<file path="src/rtl/id_stage.sv">
// -----------------------------------------------------------------------------
// id_stage -- decode stage of a 5-stage MIPS pipeline.
//
// Takes the IF/ID register contents, reads the 32-entry register file,
// decodes control and loads the ID/EX pipeline register. It also tells fetch
// about jumps and beq, and holds fetch for one cycle on a load-use hazard.
//
// Ports
//   clk, ID_rst                     clock, synchronous active-high reset
//   IF_ID_*                         instruction, pc+4, BTB target, 2-bit counter
//   EX_ID_flush                     kill the instruction currently in ID
//   WB_ID_reg_write/write_reg/data  register-file write port
//   ID_IF_jump / _jump_target       j decoded (suppressed while stalled)
//   ID_IF_branch                    beq in ID (independent of stall)
//   pc_enable, IF_enable            low for the single load-use stall cycle
//   ID_EX_*                         registered operands, fields and control
//
// Handshake: there is no valid/ready pair. The instruction in IF/ID is
// accepted on every rising edge unless pc_enable/IF_enable are low, in which
// case IF/ID holds it and ID re-decodes it on the following cycle.
// -----------------------------------------------------------------------------
module id_stage #(
    parameter int DATA_W   = 32,
    parameter int REG_AW   = 5,
    parameter int LU_STALL = 1
) (
    input  logic              clk,
    input  logic              ID_rst,
    input  logic [31:0]       IF_ID_instruction,
    input  logic [31:0]       IF_ID_pc,
    input  logic [31:0]       IF_ID_branch_target_predict,
    input  logic [1:0]        IF_ID_predictor,
    input  logic              EX_ID_flush,
    input  logic              WB_ID_reg_write,
    input  logic [REG_AW-1:0] WB_ID_write_reg,
    input  logic [DATA_W-1:0] WB_ID_write_data,
    output logic              ID_IF_jump,
    output logic [31:0]       ID_IF_jump_target,
    output logic              ID_IF_branch,
    output logic              pc_enable,
    output logic              IF_enable,
    output logic [DATA_W-1:0] ID_EX_rs_data,
    output logic [DATA_W-1:0] ID_EX_rt_data,
    output logic [DATA_W-1:0] ID_EX_imm,
    output logic [REG_AW-1:0] ID_EX_rs,
    output logic [REG_AW-1:0] ID_EX_rt,
    output logic [REG_AW-1:0] ID_EX_rd,
    output logic [31:0]       ID_EX_pc,
    output logic [31:0]       ID_EX_branch_target_predict,
    output logic [1:0]        ID_EX_predictor,
    output logic [2:0]        ID_EX_alu_op,
    output logic              ID_EX_reg_write,
    output logic              ID_EX_mem_read,
    output logic              ID_EX_mem_write,
    output logic              ID_EX_mem_to_reg,
    output logic              ID_EX_alu_src,
    output logic              ID_EX_reg_dst,
    output logic              ID_EX_branch
);

    localparam int  NREG   = 1 << REG_AW;
    localparam bit  LU_EN  = (LU_STALL != 0);

    localparam logic [5:0] OP_R    = 6'h00;
    localparam logic [5:0] OP_J    = 6'h02;
    localparam logic [5:0] OP_BEQ  = 6'h04;
    localparam logic [5:0] OP_ADDI = 6'h08;
    localparam logic [5:0] OP_LW   = 6'h23;
    localparam logic [5:0] OP_SW   = 6'h2B;

    logic [5:0]        op;
    logic [5:0]        funct;
    logic [REG_AW-1:0] rs;
    logic [REG_AW-1:0] rt;
    logic [REG_AW-1:0] rd;

    assign op    = IF_ID_instruction[31:26];
    assign funct = IF_ID_instruction[5:0];
    assign rs    = IF_ID_instruction[21 +: REG_AW];
    assign rt    = IF_ID_instruction[16 +: REG_AW];
    assign rd    = IF_ID_instruction[11 +: REG_AW];

    // ------------------------------------------------------------------
    // Control decode. Anything not recognised decodes as a bubble.
    // ------------------------------------------------------------------
    logic       c_reg_write, c_mem_read, c_mem_write, c_mem_to_reg;
    logic       c_alu_src, c_reg_dst, c_branch;
    logic [2:0] c_alu_op;

    always_comb begin
        c_reg_write  = 1'b0;
        c_mem_read   = 1'b0;
        c_mem_write  = 1'b0;
        c_mem_to_reg = 1'b0;
        c_alu_src    = 1'b0;
        c_reg_dst    = 1'b0;
        c_branch     = 1'b0;
        c_alu_op     = 3'd0;
        case (op)
            OP_R: begin
                case (funct)
                    6'h20: begin c_reg_write = 1'b1; c_reg_dst = 1'b1; c_alu_op = 3'd0; end
                    6'h22: begin c_reg_write = 1'b1; c_reg_dst = 1'b1; c_alu_op = 3'd1; end
                    6'h24: begin c_reg_write = 1'b1; c_reg_dst = 1'b1; c_alu_op = 3'd2; end
                    6'h25: begin c_reg_write = 1'b1; c_reg_dst = 1'b1; c_alu_op = 3'd3; end
                    6'h2A: begin c_reg_write = 1'b1; c_reg_dst = 1'b1; c_alu_op = 3'd4; end
                    default: ;
                endcase
            end
            OP_LW: begin
                c_mem_read   = 1'b1;
                c_mem_to_reg = 1'b1;
                c_alu_src    = 1'b1;
                c_reg_write  = 1'b1;
            end
            OP_SW: begin
                c_mem_write = 1'b1;
                c_alu_src   = 1'b1;
            end
            OP_BEQ: begin
                c_branch = 1'b1;
                c_alu_op = 3'd1;
            end
            OP_ADDI: begin
                c_alu_src   = 1'b1;
                c_reg_write = 1'b1;
            end
            default: ;  // j and unknown opcodes carry no control
        endcase
    end

    // ------------------------------------------------------------------
    // Load-use hazard. rt only counts as a source for R-type, sw and beq;
    // for lw/addi it is the destination.
    // ------------------------------------------------------------------
    logic rt_is_src;
    logic stall;

    assign rt_is_src = (op == OP_R) || (op == OP_SW) || (op == OP_BEQ);
    assign stall     = LU_EN && ID_EX_mem_read && (ID_EX_rt != '0) &&
                       ((ID_EX_rt == rs) || ((ID_EX_rt == rt) && rt_is_src));

    assign pc_enable         = ~stall;
    assign IF_enable         = ~stall;
    assign ID_IF_jump        = (op == OP_J) && ~stall;
    assign ID_IF_jump_target = {IF_ID_pc[31:28], IF_ID_instruction[25:0], 2'b00};
    assign ID_IF_branch      = (op == OP_BEQ);

    // ------------------------------------------------------------------
    // Register file with write-through reads so a WB in the same cycle is
    // seen without an extra bypass stage.
    // ------------------------------------------------------------------
    logic [DATA_W-1:0] regs [NREG];
    logic [DATA_W-1:0] rs_val;
    logic [DATA_W-1:0] rt_val;
    logic              wb_live;

    assign wb_live = WB_ID_reg_write && (WB_ID_write_reg != '0);

    always_ff @(posedge clk) begin
        if (ID_rst) begin
            for (int i = 0; i < NREG; i++) regs[i] <= '0;
        end else if (wb_live) begin
            regs[WB_ID_write_reg] <= WB_ID_write_data;
        end
    end

    always_comb begin
        rs_val = '0;
        rt_val = '0;
        if (rs != '0) rs_val = (wb_live && WB_ID_write_reg == rs) ? WB_ID_write_data : regs[rs];
        if (rt != '0) rt_val = (wb_live && WB_ID_write_reg == rt) ? WB_ID_write_data : regs[rt];
    end

    // ------------------------------------------------------------------
    // ID/EX register. Reset, flush and stall all load the same bubble,
    // so they share one branch.
    // ------------------------------------------------------------------
    always_ff @(posedge clk) begin
        if (ID_rst || EX_ID_flush || stall) begin
            ID_EX_rs_data               <= '0;
            ID_EX_rt_data               <= '0;
            ID_EX_imm                   <= '0;
            ID_EX_rs                    <= '0;
            ID_EX_rt                    <= '0;
            ID_EX_rd                    <= '0;
            ID_EX_pc                    <= '0;
            ID_EX_branch_target_predict <= 32'd1;
            ID_EX_predictor             <= 2'b01;
            ID_EX_alu_op                <= 3'd0;
            ID_EX_reg_write             <= 1'b0;
            ID_EX_mem_read              <= 1'b0;
            ID_EX_mem_write             <= 1'b0;
            ID_EX_mem_to_reg            <= 1'b0;
            ID_EX_alu_src               <= 1'b0;
            ID_EX_reg_dst               <= 1'b0;
            ID_EX_branch                <= 1'b0;
        end else begin
            ID_EX_rs_data               <= rs_val;
            ID_EX_rt_data               <= rt_val;
            ID_EX_imm                   <= {{(DATA_W-16){IF_ID_instruction[15]}}, IF_ID_instruction[15:0]};
            ID_EX_rs                    <= rs;
            ID_EX_rt                    <= rt;
            ID_EX_rd                    <= rd;
            ID_EX_pc                    <= IF_ID_pc;
            ID_EX_branch_target_predict <= IF_ID_branch_target_predict;
            ID_EX_predictor             <= IF_ID_predictor;
            ID_EX_alu_op                <= c_alu_op;
            ID_EX_reg_write             <= c_reg_write;
            ID_EX_mem_read              <= c_mem_read;
            ID_EX_mem_write             <= c_mem_write;
            ID_EX_mem_to_reg            <= c_mem_to_reg;
            ID_EX_alu_src               <= c_alu_src;
            ID_EX_reg_dst               <= c_reg_dst;
            ID_EX_branch                <= c_branch;
        end
    end

endmodule

</file>
<file path="config.mk">
export PLATFORM = ihp-sg13g2
export DESIGN_NAME = id_stage
export DESIGN_NICKNAME = d
export VERILOG_FILES = /design/src/rtl/id_stage.sv
export SDC_FILE = /design/constraint.sdc
export NUM_CORES = 2
export LEC_CHECK = 0
export ABC_CLOCK_PERIOD_IN_PS = 2900
export BUFFER_PORTS_ARGS = -buffer_cell sg13g2_buf_2
export CORE_MARGIN = 20
export CORE_UTILIZATION = 54
export CTS_CLUSTER_DIAMETER = 40
export DETAILED_ROUTE_END_ITERATION = 6
export GPL_TIMING_DRIVEN = 1
export PLACE_DENSITY = 0.74
export RECOVER_POWER = 25
export SKIP_CTS_REPAIR_TIMING = 1
export SLEW_MARGIN = 25
export SYNTH_ARGS = -nofsm -noshare
export SYNTH_HDL_FRONTEND = slang
export SYNTH_SLANG_ARGS = --single-unit
</file>
<file path="constraint.sdc">
create_clock -name clk -period 2.9 [get_ports clk]
set_input_delay 0.725 -clock clk [delete_from_list [all_inputs] [get_ports clk]]
set_output_delay 0.725 -clock clk [all_outputs]
set_load 0.1 [all_outputs]
</file>
# After elaboration in Yosys (flattened, before gate mapping)

Memories as Yosys holds them, arrays and structs flattened. A register that Yosys moved wholly into a read port is not among the register bits.
Index checks and enable logic that the tools add are counted.

Eq/ne operators: 12
Multiplexer cells: 16
Reduce and logical (&&, ||, !) cells: 22
Add/subtract/negate cells: 0
$lt $le $gt $ge: 0
$mul: 0
Bitwise logic cells: 4
Shifts and indexed selects: 0
Div/mod/pow operators: 0

Operators by type and width:

| operator                                      | number |
|---|---|
| == test 6 bit, second input constant          | 7 |
| two-way mux 32 bit                            | 1 |
| OR reduction 32 bit                           | 1 |
| nonzero test 5 bit                            | 4 |
| case mux 3 bit (4 select lines)               | 1 |
| two-way mux 1 bit                             | 11 |
| == test 5 bit                                 | 2 |
| OR reduction 2 bit                            | 4 |
| == test 6 x 2 -> 1 bit, second input constant | 1 |
| == test 6 x 3 -> 1 bit, second input constant | 1 |
| == test 6 x 4 -> 1 bit, second input constant | 1 |
| zero test 6 bit                               | 1 |
| case mux 3 bit (2 select lines)               | 1 |
| logical AND 1 bit                             | 5 |
| logical OR 1 bit                              | 5 |
| two-way mux 5 bit                             | 1 |
| OR reduction 5 bit                            | 1 |
| NOT 1 bit                                     | 4 |
| OR reduction 3 bit                            | 1 |
| case mux 1 bit (2 select lines)               | 1 |

Bits in writable memories: 1024
ROM bits: 0
Flip-flop bits (word level): 106
Bits in latches: 0
Word-level logic and storage cells: 69
Bits of input ports: 139
Output and inout port bits: 223
Memories: 1

Memories:

| name | words | bits a word | rd ports | clocked after memory_dff | write ports | line | RTL |
|---|---|---|---|---|---|---|---|
| regs | 32    | 32          | 2        | 2                        | 32          | 153  | `logic [DATA_W-1:0] regs [NREG];` |

# Depth between registers and ports, before layout

Depth after elaboration: 8
Depth in mapped cells: 11
Gate-level depth less buffers: 6

# Worst setup path after synthesis

No wires, ideal clock.

Path type: input to output
From: input IF_ID_instruction[31]
To: output ID_IF_branch
Cell stages on the path: 4
Buffers on the path: 2
Path slack: 160 ps
Data arrival time: 2015 ps
Cells stage by stage: buf_4 or4_1 buf_1 nor3_1

Word-level cells in the longest chain between the ends: 1

RTL lines:

| element                | line | RTL |
|---|---|---|
| start, declared        | 29   | `input logic [31:0] IF_ID_instruction,` |
| == test 6 x 3 -> 1 bit | 147  | `assign ID_IF_branch = (op == OP_BEQ);` |
| end, declared          | 39   | `output logic ID_IF_branch,` |

Every way passes these cells.

==> results.cfg <==
[status]
status = complete, but fails checks
violations = fanout limit

[setup_path]
regToRegSetupSlack_ns = 0.98
cp_max_fo = 8
rr_worst_depth = 7
reg2reg_to = ID_EX_rt_data[23]
cp-startpoint = ID_rst
arrival_ns = 3.06
cp-end-kind = register
cp-start-kind = input pin
r2r-start = ID_EX_rt[4]
crit_type = in2reg
cp.required_ns = 3.19

[synthesis]
syn_area_um2 = 123000
synthSimpleGateAreaFrac = 0.185
synth_xor_area_frac = 0.00236
synth_comb_area_leader = simple AND/OR/NAND/NOR gates
yosysSeqAreaShare = 0.460
synth_top_area_frac = 0.460
synthTopCellsByCount = 1,157 x dfrbpq_1, 1,136 x o21ai_1, 1,063 x nand2_1, 1,063 x nand2b_1, 437 x mux4_1
syn_avg_cell_area_um2 = 18.6
netlist.top_cell.by_area = dfrbpq_1
ys_types = 40
muxShareOfSynthArea = 0.152
yosys_warnings = 1
synthFlopType = dfrbpq_1
synth_cells = 6636
synth_area_leaders = dfrbpq_1 46%, mux4_1 14%, o21ai_1 8.4%, nand2b_1 7.8%, nand2_1 6.3%
synth-compound-area-share = 0.107
synthMostInstantiatedCell = dfrbpq_1
ys_ff_latch = 1157

[power]
vdd_drop_max_v = 0.0215
power-per-cell-area_nw_per_um2 = 341
leakagePower_nw = 5830

[route]
ant_nets = 0
via_count = 58300
first_iter_violations = 5114
via_per_inst = 6.52
wl_um = 337000
wl_per_cell_um = 37.6
drtPass1Iterations = 5
drc = 0

[floorplanning]
die_w_um = 518
pin_count = 362
num_tap_cells = 0
die_y_um = 518
num_rows = 125
dieArea_um2 = 268000
core-area_um2 = 225000
start_util = 0.546

[worst_hold_path]
whs_endpoint = regs[24][29]
whs_path_depth = 2
hold_path_class = reg2reg
hp-start = regs[24][29]

[cells_and_area]
syn_to_final_growth_pct = 21.6
nFillCells = 10300
antenna_cells = 0
regArea_um2 = 56700
finish.utilization = 0.664
final_cell_area_um2 = 150000
regMostFlops = regs
multi_input_comb_area_um2 = 54900
fin_nets = 8920
largest_reg_flops = 992
final_layout_size_suffix_gt1_frac = 0.112

[clocking]
clock_latency_ns = 0.43
h-tree-depth = 6
path_clk_slew_ns = 0.02
cts_root_buf = buf_16
ctsLongestPathBuffers = 4
clock_sinks = 1157
cts_tree = built
numCtsBuffers = 323

[global_routing]
gr-total-overflow = 0
antenna_found_initial = 5
grt_pass1_vias = 55700
track_usage = 0.157
grt_max_degree = 17
grt_pass1_wl_um = 476000

[timing]
fin_crit_sh = 0.954
drv_fanout = 1
rsz0062_at_grt = false
setup_viol = 0
skew_ns = 0.0207
worstMarginPinSlew_ns = 0.780
fin_setup_tns_ns = 0
clock.fmax_mhz = 361
timing.final.max_slew_violations = 0
fin_crit_ns = 2.77
slew_headroom = 0.689
hold_viol_final = 0

[place]
portBuffers = 359
dpl.hpwl_um = 253000
placed_area_um2 = 133000
gp_congestion = 0.536

[flow_run]
maxCapViolations = 0
[how the worst max path moves through the flow]
stage,depth (start not counted),to,slack [ns]
2_1_floorplan,4,ID_IF_branch,0.16
3_3_place_gp,8,ID_EX_rs_data[0],0.18
3_5_place_dp,8,ID_EX_rs_data[0],0.19
4_1_cts,7,ID_IF_jump,0.37
5_1_grt,9,regs[24][10],0.16
6_report,9,regs[24][10],0.13
[logic make-up (layout without fill, tap and decap cells)]
group,count (synthesis),in the layout
compound gates,1390,1390
xor+xnor,20,20
flops,1157,1157
other cells,2,1159
simple gates,2706,2706
buf+inv,813,1961
mux,548,548
[layout by cell type (no fill, tap or decap), types with 82 or more instances in the layout]
master / count
nand2_1: 1070
a221oi_1: 87
nor2_1: 122
tiehi: 1157
and2_1: 125
buf_2: 408
mux2_1: 111
nand2_2: 82
dfrbpq_1: 1157
buf_16: 366
buf_1: 995
a21oi_1: 135
mux4_1: 437
o21ai_1: 1136
nand2b_1: 1064
[final cells by class]
type | instances | area share
inverter | 22 | 0.000836
tie | 1159 | 0.0562
clock buffer | 382 | 0.113
sequential | 1157 | 0.379
clock inverter | 103 | 0.00492
timing repair buffer | 1454 | 0.0798
multi-input combinational | 4664 | 0.367
[worst max-delay path, stage by stage]
cell and delay (ns):
buf_1 0.16, nand2b_1 0.20, nor2_1 0.30, nand3_1 0.24
nor2_1 0.37, buf_1 0.59, buf_2 0.31, nand2_1 0.09
o21ai_1 0.05
[power by group]
group / switching [mW] / internal (mW) / total (mW)
combinational: 1.80 / 1.31 / 3.11
clock: 7.14 / 18.8 / 26.0
sequential: 0.0913 / 21.9 / 21.9
total: 9.03 / 42.0 / 51.0
[stage by stage]
step	setup slack, ns	hold WS [ns]	std cells	power (mW)
final	0.134	0.311	8941	51.0
after global routing	0.157	0.278	8941	51.8
after CTS	0.366	0.308	8941	50.8
after detailed placement	0.193	0.301	8456	25.1
after global placement	0.180	0.297	8456	25.1
after floorplan	0.160	0.285	7793	24.5
[per-layer routing]
layer   part of all wire  routed length [µm]  global-route usage
Metal3              0.46              155000               0.260
Metal2              0.46              155000               0.362
Metal5            0.0063                2110             0.00303
Metal4             0.074               24800              0.0107
Note: power is estimated with default switching activity, not from simulation.
